## src/rtl/hdv_arb_pkg.sv

```systemverilog
// hdv_arb_pkg: shared types, defaults and index-width helper for engine-side arbiters
package hdv_arb_pkg;
  typedef enum logic {IDLE, LOCKED} arb_state_t;
  localparam int N_REQ_DEF = 4;
  localparam int DW_DEF = 32;
  function automatic int idx_w(input int n);
    return (n > 1) ? $clog2(n) : 1;
  endfunction
endpackage

```

## src/rtl/hdv_rr_pick.sv

```systemverilog
// hdv_rr_pick: combinational rotate-priority picker, first request above ptr wins
module hdv_rr_pick
  import hdv_arb_pkg::*;
#(
  parameter int N = N_REQ_DEF,
  localparam int IW = idx_w(N)
) (
  input  logic [N-1:0]  req,
  input  logic [IW-1:0] ptr,
  output logic [IW-1:0] win,
  output logic          any_req
);
  always_comb begin
    win = '0;
    for (int k = N; k >= 1; k--) begin
      int j;
      j = int'(ptr) + k;
      j = (j >= N) ? j - N : j;
      win = req[IW'(j)] ? IW'(j) : win;
    end
    any_req = |req;
  end
endmodule

```

## src/rtl/hdv_stream_arbiter.sv

```systemverilog
// hdv_stream_arbiter: packet-locked round-robin AXI-Stream arbiter; HDV_ARB_STALL_WDOG_EN adds a stall watchdog
module hdv_stream_arbiter
  import hdv_arb_pkg::*;
#(
  parameter int N_REQ = N_REQ_DEF,
  parameter int DW = DW_DEF,
  parameter int WDOG_W = 16,
  localparam int IW = idx_w(N_REQ)
) (
  input  logic             ap_clk,
  input  logic             ap_rst_n,
  input  logic [N_REQ*DW-1:0] s_tdata,
  input  logic [N_REQ-1:0] s_tvalid,
  input  logic [N_REQ-1:0] s_tlast,
  output logic [N_REQ-1:0] s_tready,
  output logic [DW-1:0]    m_tdata,
  output logic             m_tvalid,
  output logic             m_tlast,
  input  logic             m_tready,
  output logic [IW-1:0]    grant_id,
  output logic             busy,
  output logic             stall_flag
);
  arb_state_t state_q, state_d;
  logic [IW-1:0] ptr_q, ptr_d, grant_q, grant_d, win;
  logic [DW-1:0] m_data_q, m_data_d;
  logic m_valid_q, m_valid_d, m_last_q, m_last_d;
  logic any_req, ready, accept, drain, arb;
  hdv_rr_pick #(.N(N_REQ)) u_pick (
    .req(s_tvalid),
    .ptr(ptr_q),
    .win(win),
    .any_req(any_req)
  );
  always_comb begin
    ready = (state_q == LOCKED) & (~m_valid_q | m_tready);
    s_tready = ready ? (N_REQ'(1) << grant_q) : '0;
    accept = ready & s_tvalid[grant_q];
    drain = m_valid_q & m_tready;
    arb = (state_q == IDLE) & any_req;
    state_d = (state_q == IDLE) ? (any_req ? LOCKED : IDLE)
                                : ((accept & s_tlast[grant_q]) ? IDLE : LOCKED);
    grant_d = arb ? win : grant_q;
    ptr_d = arb ? win : ptr_q;
    m_valid_d = accept | (m_valid_q & ~m_tready);
    m_data_d = accept ? s_tdata[grant_q*DW +: DW] : m_data_q;
    m_last_d = accept ? s_tlast[grant_q] : m_last_q;
  end
  always_ff @(posedge ap_clk or negedge ap_rst_n) begin
    if (!ap_rst_n) begin
      state_q <= IDLE;
      ptr_q <= IW'(N_REQ - 1);
      grant_q <= '0;
      m_valid_q <= 1'b0;
      m_data_q <= '0;
      m_last_q <= 1'b0;
    end else begin
      state_q <= state_d;
      ptr_q <= ptr_d;
      grant_q <= grant_d;
      m_valid_q <= m_valid_d;
      m_data_q <= m_data_d;
      m_last_q <= m_last_d;
    end
  end
  assign m_tdata = m_data_q;
  assign m_tvalid = m_valid_q;
  assign m_tlast = m_last_q;
  assign grant_id = grant_q;
  assign busy = (state_q == LOCKED);
`ifdef HDV_ARB_STALL_WDOG_EN
  logic [WDOG_W-1:0] wdog_q, wdog_d;
  logic stall_q, stall_d, stuck;
  always_comb begin
    stuck = (m_valid_q & ~m_tready) | ((state_q == LOCKED) & ~accept);
    wdog_d = (accept | drain) ? '0 : ((stuck & ~&wdog_q) ? wdog_q + 1'b1 : wdog_q);
    stall_d = stall_q | &wdog_d;
  end
  always_ff @(posedge ap_clk or negedge ap_rst_n) begin
    if (!ap_rst_n) begin
      wdog_q <= '0;
      stall_q <= 1'b0;
    end else begin
      wdog_q <= wdog_d;
      stall_q <= stall_d;
    end
  end
  assign stall_flag = stall_q;
`else
  assign stall_flag = (WDOG_W < 0);
`endif
endmodule

```

## config.mk

```make
export PLATFORM = ihp-sg13g2
export DESIGN_NAME = hdv_stream_arbiter
export DESIGN_NICKNAME = d
export VERILOG_FILES = /design/src/rtl/hdv_arb_pkg.sv /design/src/rtl/hdv_rr_pick.sv /design/src/rtl/hdv_stream_arbiter.sv
export SDC_FILE = /design/constraint.sdc
export NUM_CORES = 1
export LEC_CHECK = 0
export ABC_CLOCK_PERIOD_IN_PS = 2080
export BUFFER_PORTS_ARGS = -buffer_cell sg13g2_buf_4
export CAP_MARGIN = 5
export CORE_MARGIN = 20
export CORE_UTILIZATION = 36
export CTS_BUF_LIST = sg13g2_buf_8
export CTS_CLUSTER_SIZE = 8
export DETAILED_ROUTE_END_ITERATION = 6
export PLACE_DENSITY = 0.68
export SKIP_CTS_REPAIR_TIMING = 1
export SLEW_MARGIN = 5
export SYNTH_ARGS = -nofsm -noshare
export SYNTH_HDL_FRONTEND = slang
export SYNTH_SLANG_ARGS = --single-unit
```

## constraint.sdc

```tcl
create_clock -name ap_clk -period 2.08 [get_ports ap_clk]
set_clock_uncertainty 0.1 [all_clocks]
set_input_delay 0.104 -clock ap_clk [delete_from_list [all_inputs] [get_ports ap_clk]]
set_output_delay 0.104 -clock ap_clk [all_outputs]
set_load 0.01 [all_outputs]
```

==> results of run 1 <==
-- metal layers --
metal	vias up	part of all wire [%]	GRT usage (%)
Metal3	2	47	13.04
Metal4	0	0.016	0
Metal5	-	0	0
Metal1	1104	-	-
Metal2	878	53	18.73
-- power groups by stage --
stage                     clock network (mW)  registers (mW)  logic, mW
final                                  0.518            1.71       2.23
after global routing                   0.557            1.75       2.39
after CTS                              0.526            1.72       2.27
after detailed placement                   0            1.72       2.27
after global placement                     0            1.72       2.25
after floorplan                            0            1.75       1.51
-- cell families after synthesis --
logic type | after synthesis | share of synthesized area, %
other | 1 | 0.1629
AO/OA/AOI/OAI | 11 | 2.564
flip-flops | 39 | 42.87
AND/OR/NAND/NOR | 27 | 5.252
multiplexers | 68 | 42.92
buffers and inverters | 15 | 6.230
-- final timing paths --
check | endpoint | slack [ns] | startpoint
setup / recovery | m_tdata[9] | 0.62 | grant_id[0]
hold / removal | grant_id[0] | 0.02 | ap_rst_n
setup reg to reg | m_tdata[9] | 0.62 | grant_id[0]
hold reg to reg | m_tlast | 0.19 | m_tlast
max in group asynchronous | m_tdata[10] | 1.32 | ap_rst_n
min in group ap_clk | m_tvalid | 0.07 | m_tready
-- registers in the layout, summed over array words and instances (netlist names) --
signal / cells
grant_id: 2
m_tlast: 1
m_tvalid: 1
ptr_q: 2
m_tdata: 32
busy: 1
-- metrics by stage --
step / utilization [%] / hold WS, ns / cells / worst slack [ns]
CTS: 61.38 / 0.01281 / 362 / 0.5755
global route: 61.38 / 0.005756 / 362 / 0.5011
detailed placement: 59.52 / 0.1857 / 352 / 0.5902
global placement: 59.52 / 0.1863 / 352 / 0.6312
floorplan: - / 0.1010 / 161 / 0.9885
finish: 61.38 / 0.02220 / 362 / 0.6157
-- cell type report --
class                      count  area (sq um)
clock inverter                 1         5.443
clock buffer                   9         212.3
fill                         574          4532
timing repair buffer         205          2801
tie                            1         7.258
multi-input combinational    106          2261
sequential                    39          1911
inverter                       1         5.443
-- layout by cell type, fill, tap and decap left out --
cell	n
buf_4	181
dfrbpq_1	39
mux4_1	34
mux2_1	34
buf_1	24
buf_8	9
nand2_1	6
a21oi_1	6
nor2_1	5
nor3_1	4
nand2b_1	3
nor2b_1	3
inv_1	2
and2_1	2
a21o_1	2
nand2b_2	1
and3_1	1
nand3_1	1
a221oi_1	1
or2_1	1
a22oi_1	1
o21ai_1	1
tielo	1
==> summary.md, run 1 <==
| Metric | Value |
|---|---|
| Arrival time worst endpoint | approximately 1.4 ns |
| DRT Metal2 WL | 6832 um |
| Antenna cells | 0 |
| Final setup violation count | 0 |
| Synth area leader | dfrbpq_1 |
| Crit end category | flip-flop |
| Nature of the critical path startpoint | flip-flop |
| Required @ worst endpoint | 2.03 ns |
| Placement Cell Area | between 6000 and 7000 sq um |
| Flop pwr share | 38.3% |
| Gate Count Post-Synth | 161 |
| Effective utilization at floorplan | 37.97% |
| Synth area leaders | dfrbpq_1, mux4_1, mux2_1, buf_16, a21oi_1 |
| DR WL/cell | 35.31 um |
| Nets | 502 |
| Internal | 3.371 mW |
| DR vias | a little under 2000 |
| Clk pwr share | 11.6% |
| Final hold vios | 0 |
| Skew-Pair Late Insertion Delay | 0.17 ns |
| Most frequent cell after synthesis | dfrbpq_1 |
| Total Wirelength | 12780 um |
| P_leak | 358.6 nW |
| Critical path type | flip-flop to flip-flop |
| CTS tree | built |
| Largest net degree at the start of global routing | 9 |
| Detailed Place HPWL | 11140 um |
| Final TNS setup | 0 ns |
| Max stage delay on crit path | 0.29 ns |
| Crit share post-route | 70.40% |
| Top_reg_cell synth | dfrbpq_1 |
| Die X | 151.3 um |
| FF-to-FF path depth | 5 |
| Slowest CP cell | nand3_1 |
| # rows | 28 |
| Post-Syn Area | between 4000 and 5000 sq um |
| Max IR drop VDD | 0.005693 V |
| DRT iter0 DRCs | 82 |
| Share of cells above drive strength 1 | roughly 53% |
| Antenna violations before repair | 0 |
| CP delay by family, top | multiplexers |
| Netlist cell types | 25 |
| Metal3 routed WL | 5950 um |
| Syn Area/Cell | 27.68 sq um |
| Net switching share of the total power | 24.46% |
| Post-route minimum period | 1.464 ns |
| PortBufs | 179 |
| Seq/Total Area, Yosys | 42.87% |
| Clock H-tree levels | 3 |
| Layout area overhead | 61.65% |
| Slew margin rel. | between 80% and 90% |
| Gr usage total | 7.780% |
| Core area | ~12000 sq um |
| Crit-path cells | mux4_1, nand3_1, buf_4, buf_1, mux2_1 |
| Outcome | finished clean |
| Power per cell area | 619.7 nW/um^2 |
| Remaining DRCs | 0 |
| Well tap count | 0 |
| Worst hold path class | input pin to asynchronous set/reset pin |
| Gpl congestion | around 0.6 |
| Die area | 22880 sq um |
| Worst-case clock buffer depth | 2 |
| # IOs | 181 |
| Tot Pwr | 4.464 mW |
| Worst-path clk slew | 0.03 ns |
| First-pass iteration count of the detailed router | 4 |
| Combinational share of power | 50.1% |
| Psw | between 1 and 1.5 mW |
| RSZ-0062 raised after global routing | no |
| Vias per cell | 5.481 |
| Vias in the first global route | 2383 |
| F_max | 682.9 MHz |
| Syn_nets | 300 |
| CTS buffer count | 9 |
| CTS sink cnt | 39 |
| Maxcap violations | 0 |
| Worst slew pin tran | 0.4077 ns |
| Pins over their fanout limit | 0 |
| Yosys reg bits | 39 |
| First-pass GRT wire length | 19110 um |
| Post-route cell area | around 7000 sq um |
| Synth Warn # | 1 |
| DR WL Metal4 | 2 um |
| Clock tree root driver cell | buf_8 |
| Post-DRT Antenna Nets | 0 |
| Crit-path max FO | 8 |
| WP depth | 5 |
| Post-synth top area share | 42.87% |
| Die H | about 150 um |
| CP bufs+invs | 2 |
| Total grt overflow | 0 |
| Max-slew violations | 0 |
| Synth cell count leaders | dfrbpq_1, mux2_1, mux4_1 |
Note: power is estimated with default switching activity, not from simulation.
==> run 2, diff against run 1 <==
- ABC_AREA: unset -> 1
- ABC_CLOCK_PERIOD_IN_PS: 2080 -> 1200
- PLACE_DENSITY: 0.68 -> 0.72
- clock period: 2.08 -> 1.2 ns (I/O delays scaled with it)
==> run 2 against run 1 <==
  * Worst hold slack better by 0.058 ns
  * Sequential power increased by 76%
  * Final area grew 8.1%
  * Fmax increased by 26%
  * Synthesized cell count increased by 88%
  * Count of clock-buffer cells in the layout did not move
  * Critical path depth up 3
  * Largest cell class unchanged
  * Highest routed layer unchanged
==> summary.md, run 2 <==
| Metric | Value |
|---|---|
| Final setup violation count | 0 (unchanged) |
| Placement Cell Area | 7174 sq um (+2.7%) |
| Core area | 11480 sq um (-2.2%) |
| Worst Hold End | m_tdata[19] |
| Vias in the first global route | 3036 (+27%) |
| CP bufs+invs | 3 (+1) |
| Syn_nets | 442 (+47%) |
| Antenna cells | 0 (unchanged) |
| Synth area leaders | dfrbpq_1, a22oi_1, a21oi_1, and2_1, nor2_1 |
| Yosys reg bits | 39 (unchanged) |
| Synth area leader | dfrbpq_1 |
| Final TNS setup | 0 ns (unchanged) |
| Post-synth top area share | 44.95% (+2.1 points) |
| Die H | 148.7 um (-1.7%) |
| Nature of the critical path startpoint | flip-flop |
| Share of cells above drive strength 1 | 45.16% (-7.6 points) |
| Tot Pwr | 8.620 mW (+93%) |
| Die X | 148.7 um (-1.7%) |
| Most frequent cell after synthesis | a22oi_1 |
| CP delay by family, top | compound AO/OA/AOI/OAI gates |
| Post-route minimum period | 1.166 ns (-0.2984 ns) |
| Gate Count Post-Synth | 303 (+88%) |
| Max stage delay on crit path | 0.22 ns (-0.07 ns) |
| Critical path type | flip-flop to flip-flop |
| Reg2Reg Capture Point | m_tdata[10] |
| Slew margin rel. | 90.11% (+6.4 points) |
| Crit-path cells | inv_4, nor2_2, a22oi_1, a21oi_2, buf_8, buf_8, nor2_1, a21oi_1 |
| Commonest non-fill, non-tap cell in the layout | buf_4 |
| Largest family of logic cells by synthesized area | compound AO/OA/AOI/OAI gates |
| FF-to-FF path depth | 8 (+3) |
| WP depth | 8 (+3) |
| DR vias | 2907 (+47%) |
| Commonest cells after routing, fill and taps aside | buf_4, a22oi_1, dfrbpq_1 |
| Total Wirelength | 14870 um (+16%) |
| Layout area overhead | 83.15% |
| Post-Syn Area | 4253 sq um (-4.6%) |
| Synth Warn # | 1 (unchanged) |
| First-pass iteration count of the detailed router | 4 (unchanged) |
| Top_reg_cell synth | dfrbpq_1 |
| Syn Area/Cell | 14.04 sq um (-49%) |
| R2R Setup Slk | 0.03 ns (-0.58 ns) |
| DRT Metal2 WL | 8110 um (+19%) |
| Power per cell area | 1107 nW/um^2 (+79%) |
| CTS tree | built |
| Post-synthesis simple-gate area fraction | 22.88% (+18 points) |
| # IOs | 181 (unchanged) |
| Vias per cell | 5.516 (+0.65%) |
| Clock tree root driver cell | buf_8 |
| Well tap count | 0 (unchanged) |
| Clock H-tree levels | 3 (unchanged) |
| Max IR drop VDD | 0.01528 V (+170%) |
| Mux contribution to synthesized area | 0% (-43 points) |
| Crit share post-route | 97.16% (+27 points) |
| Post-DRT Antenna Nets | 0 (unchanged) |
| Antenna violations before repair | 0 (unchanged) |
| Hold path depth | 4 |
| Worst-case clock buffer depth | 2 (unchanged) |
| Final Core Density | 67.84% (+6.5 points) |
| Total grt overflow | 0 (unchanged) |
| # rows | 28 (unchanged) |
| Gr usage total | 8.945% (+1.2 points) |
| Outcome | finished clean |
| DP Worst Slack | -0.01519 ns (-0.6054 ns) |
| Placed cell count | 509 (+45%) |
| Die area | 22110 sq um (-3.4%) |
| Worst slew pin tran | 0.2479 ns (-0.1598 ns) |
| Detailed Place HPWL | 12750 um (+14%) |
| Setup WS post-layout | 0.03411 ns (-0.5816 ns) |
| Finished Layout Cells | 527 (+46%) |
| Remaining DRCs | 0 (unchanged) |
| Required @ worst endpoint | 1.15 ns (-0.88 ns) |
| Reg area | 1916 sq um (+0.29%) |
| Netlist cell types | 19 (-24%) |
| Max-slew violations | 0 (unchanged) |
| Synth cell count leaders | a22oi_1, dfrbpq_1, nor2_1 |
| First-pass GRT wire length | 21490 um (+12%) |
| Post-route cell area | 7789 sq um (+8.1%) |
| CTS buffer count | 9 (unchanged) |
| Hold_sp | s_tdata[83] |
| Crit end category | flip-flop |
| Seq/Total Area, Yosys | 44.95% (+2.1 points) |
| Crit-path max FO | 7 (-1) |
| Effective utilization at floorplan | 37.04% (-0.93 points) |
| P_leak | 309.1 nW (-14%) |
| Nets | 667 (+33%) |
| PortBufs | 179 (unchanged) |
| Hold Slack | 0.08010 ns (+0.05790 ns) |
| CTS sink cnt | 39 (unchanged) |
| Fillers | 583 (+1.6%) |
| Crit path top cell by count | buf_8 |
| Skew-Pair Late Insertion Delay | 0.17 ns (about the same) |
| Critical R2R Launch | grant_id[0] |
| XOR/XNOR share of the synthesized area | 0.6830% (+0.68 points) |
| DRT iter0 DRCs | 113 (+38%) |
| Worst-path clk slew | 0.03 ns (about the same) |
| RSZ-0062 raised after global routing | yes |
| Worst hold path class | input pin to flip-flop |
| Multi-input gate area | 2141 sq um (-5.3%) |
| Arrival time worst endpoint | 1.11 ns (-0.31 ns) |
| F_max | 857.7 MHz (+26%) |
| Max reg flops | 32 (unchanged) |
| Pins over their fanout limit | 0 (unchanged) |
| DR WL Metal4 | 378 um (+19000%) |
| Metal3 routed WL | 6377 um (+7.2%) |
| Slowest CP cell | dfrbpq_2 |
| Compound-Gate Fraction of Synth Area | 25.89% (+23 points) |
| Largest net degree at the start of global routing | 9 (unchanged) |
| DR WL/cell | 28.21 um (-20%) |
| Gpl congestion | 0.6012 (-0.92%) |
| Final hold vios | 0 (unchanged) |
| Maxcap violations | 0 (unchanged) |
-- run 2: worst max-delay path by stage --
stage                      startpoint          end
final                     grant_id[0]  m_tdata[10]
after global routing      grant_id[0]  m_tdata[29]
after CTS                 grant_id[0]  m_tdata[27]
after detailed placement  grant_id[0]  m_tdata[27]
after global placement    grant_id[1]  m_tdata[25]
after floorplan           grant_id[1]   m_tdata[0]
-- run 2: worst reg2reg max path: stages (launching register included) --
cell      delay, ns
dfrbpq_2       0.22
inv_4          0.04
nor2_2         0.08
a22oi_1        0.10
a21oi_2        0.18
buf_8          0.15
buf_8          0.08
nor2_1         0.03
a21oi_1        0.06
-- run 2: layout make-up --
type	instances	share of cell area (%)
Clock buffer	9	2.725
Clock inverter	1	0.06988
Inverter	11	0.8619
Multi-Input combinational cell	230	27.49
Sequential cell	39	24.60
Tie cell	1	0.09317
Timing Repair Buffer	236	44.16
-- run 2: cells by family (layout without fill, tap and decap cells) --
family	count (synthesis)	count (layout)
simple gates	121	121
other cells	1	1
flops	39	39
buf+inv	33	257
xor+xnor	2	2
compound gates	107	107
-- run 2: per-layer routing --
metal | vias up | GRT usage, % | share of wire, %
Metal1 | 1555 | - | -
Metal5 | - | 0 | 0
Metal2 | 1300 | 23.21 | 55
Metal4 | 0 | 0 | 2.5
Metal3 | 52 | 13.73 | 43
-- run 2: where the power goes --
part	internal, mW	switching, mW
clock	0.552	0.342
combinational	2.66	2.06
sequential	2.72	0.292
total	5.93	2.69
==> run 3, diff against run 2 <==
- ABC_CLOCK_PERIOD_IN_PS: 1200 -> 1100
- PLACE_DENSITY: 0.72 -> 0.69
- clock period: 1.2 -> 1.1 ns (I/O delays scaled with it)
==> run 3 against run 2 <==
  * The run now ends with negative setup slack unresolved
  * Global-route usage is 0.12 points lower
  * Via count rose by 3.0%
  * Cell count grew 2.3%
  * Power is 15% higher
  * Clock power grew 14%
  * Sequential share of layout area decreased by 0.87 points
  * Worst hold slack got worse by 0.0023 ns
  * Routed wire length is 1.4% higher
  * Die area is the same
  * Critical endpoint is now m_tdata[29]
  * Non-clock buffer count grew 6
  * Register-to-register slack worse by 0.07 ns
  * Setup slack worse by 0.070 ns
==> summary.md, run 3 (synthesized netlist as in run 2, its figures left out) <==
| Metric | Value |
|---|---|
| Outcome | finished, violations left |
| Failing checks | negative setup slack |
| PortBufs | 179 (unchanged) |
| Share of cells above drive strength 1 | 53.25% (+8.1 points) |
| Maxcap violations | 0 (unchanged) |
| Antenna cells | 0 (unchanged) |
| R2R Setup Slk | -0.04 ns (-0.07 ns) |
| Antenna violations before repair | 0 (unchanged) |
| Worst-path clk slew | 0.03 ns (about the same) |
| Crit share post-route | 103.2% (+6.1 points) |
| Commonest non-fill, non-tap cell in the layout | buf_4 |
| CTS tree | built |
| Slowest CP cell | dfrbpq_2 |
| Clock tree root driver cell | buf_8 |
| RSZ-0062 raised after global routing | yes |
| F_max | 880.7 MHz (+2.7%) |
| Core area | 11480 sq um (unchanged) |
| Vias in the first global route | 3057 (+0.69%) |
| Clock H-tree levels | 3 (unchanged) |
| # rows | 28 (unchanged) |
| Final hold vios | 0 (unchanged) |
| Gpl congestion | 0.5895 (-1.9%) |
| First-pass GRT wire length | 21430 um (-0.27%) |
| Worst slew pin tran | 0.2262 ns (-0.02171 ns) |
| Post-route cell area | 8081 sq um (+3.8%) |
| Largest net degree at the start of global routing | 9 (unchanged) |
| Post-route minimum period | 1.136 ns (-0.03037 ns) |
| Worst hold path class | input pin to flip-flop |
| Vias per cell | 5.555 (+0.70%) |
| Slew margin rel. | 90.98% (+0.87 points) |
| Setup WS post-layout | -0.03552 ns (-0.06963 ns) |
| Die H | 148.7 um (unchanged) |
| Remaining DRCs | 0 (unchanged) |
| Die X | 148.7 um (unchanged) |
| Skew-Pair Late Insertion Delay | 0.17 ns (about the same) |
| Worst-case clock buffer depth | 2 (unchanged) |
| Max-slew violations | 0 (unchanged) |
| Die area | 22110 sq um (unchanged) |
| Nets | 673 (+0.90%) |
| DR vias | 2994 (+3.0%) |
| Post-DRT Antenna Nets | 0 (unchanged) |
| Final setup violation count | 24 (+24) |
| DR WL/cell | 27.96 um (-0.88%) |
| Power per cell area | 1226 nW/um^2 (+11%) |
| Final Core Density | 70.39% (+2.5 points) |
| Layout area overhead | 90.02% |
| Total Wirelength | 15070 um (+1.4%) |
| Effective utilization at floorplan | 37.04% (unchanged) |
| # IOs | 181 (unchanged) |
| CTS sink cnt | 39 (unchanged) |
| Crit-path cells | inv_2, nor2_2, a22oi_1, a21oi_2, buf_8, buf_8, nor2_2, a21oi_1 |
| Max IR drop VDD | 0.01649 V (+7.9%) |
| Placed cell count | 515 (+1.2%) |
| Finished Layout Cells | 539 (+2.3%) |
| CTS buffer count | 9 (unchanged) |
| Well tap count | 0 (unchanged) |
| Crit-path max FO | 7 (unchanged) |
| Arrival time worst endpoint | 1.08 ns (-0.03 ns) |
| Max reg flops | 32 (unchanged) |
| DRT iter0 DRCs | 124 (+9.7%) |
| Final TNS setup | -0.5364 ns (-0.5364 ns) |
| P_leak | 297.0 nW (-3.9%) |
| First-pass iteration count of the detailed router | 4 (unchanged) |
| Required @ worst endpoint | 1.04 ns (-0.11 ns) |
| Max stage delay on crit path | 0.21 ns (about the same) |
| Placement Cell Area | 7225 sq um (+0.71%) |
| Gr usage total | 8.821% (-0.12 points) |
| CP bufs+invs | 3 (unchanged) |
| Pins over their fanout limit | 0 (unchanged) |
| Nature of the critical path startpoint | flip-flop |
| Crit end category | flip-flop |
| CP delay by family, top | compound AO/OA/AOI/OAI gates |
| Total grt overflow | 0 (unchanged) |
| Commonest cells after routing, fill and taps aside | buf_4, a22oi_1, dfrbpq_1 |
| Critical path type | flip-flop to flip-flop |
| DP Worst Slack | -0.05188 ns (-0.03670 ns) |
| Detailed Place HPWL | 12600 um (-1.2%) |
==> run 3: cell count changes in the layout (fill, tap and decap cells not counted), sizes merged <==
| cell | before | now |
|---|---|---|
| buf | 243 | 249 |
| inv | 12 | 18 |
==> run 3: final timing paths <==
| path | start | end | depth (start not counted) |
|---|---|---|---|
| min in group asynchronous | ap_rst_n | m_tdata[16] | 2 |
| min | s_tdata[74] | m_tdata[10] | 4 |
| max in group asynchronous | ap_rst_n | m_tdata[27] | 4 |
| min reg2reg | m_tdata[15] | m_tdata[15] | 2 |
| max | grant_id[0] | m_tdata[29] | 8 |
| max reg2reg | grant_id[0] | m_tdata[29] | 8 |
==> run 3: through the flow <==
stage / power, mW / hold slack, ns
after floorplan: 5.476 / 0.03650
final: 9.910 / 0.07784
after CTS: 8.763 / -0.06271
after global routing: 10.52 / 0.07364
after detailed placement: 7.722 / 0.1300
after global placement: 7.633 / 0.1147
==> run 3: area by class of cell <==
type	count	area (sq um)
Timing Repair Buffer	242	3524
Fill cell	572	3400
Multi-Input combinational cell	230	2312
Sequential cell	39	1918
Clock buffer	9	212.3
Inverter	11	70.76
Clock inverter	7	38.10
Tie cell	1	7.258
==> run 3: report_power, final <==
part           total (mW)  internal [mW]  switching (mW)
combinational        5.60           3.10            2.50
clock                1.02          0.620           0.398
sequential           3.29           2.97           0.324
==> run 3: metal layers <==
layer	part of all wire (%)	wire length, um	vias to the layer above	track usage (%)
Metal5	0	0	-	0
Metal4	2.7	400	2	0
Metal3	43	6439	64	13.94
Metal2	55	8230	1352	22.36
Metal1	-	-	1576	-
==> run 3: tightest hold or removal path: stages <==
cell and delay [ns]:
buf_4 0.06, a22oi_1 0.06, and2_1 0.09, a21oi_1 0.05
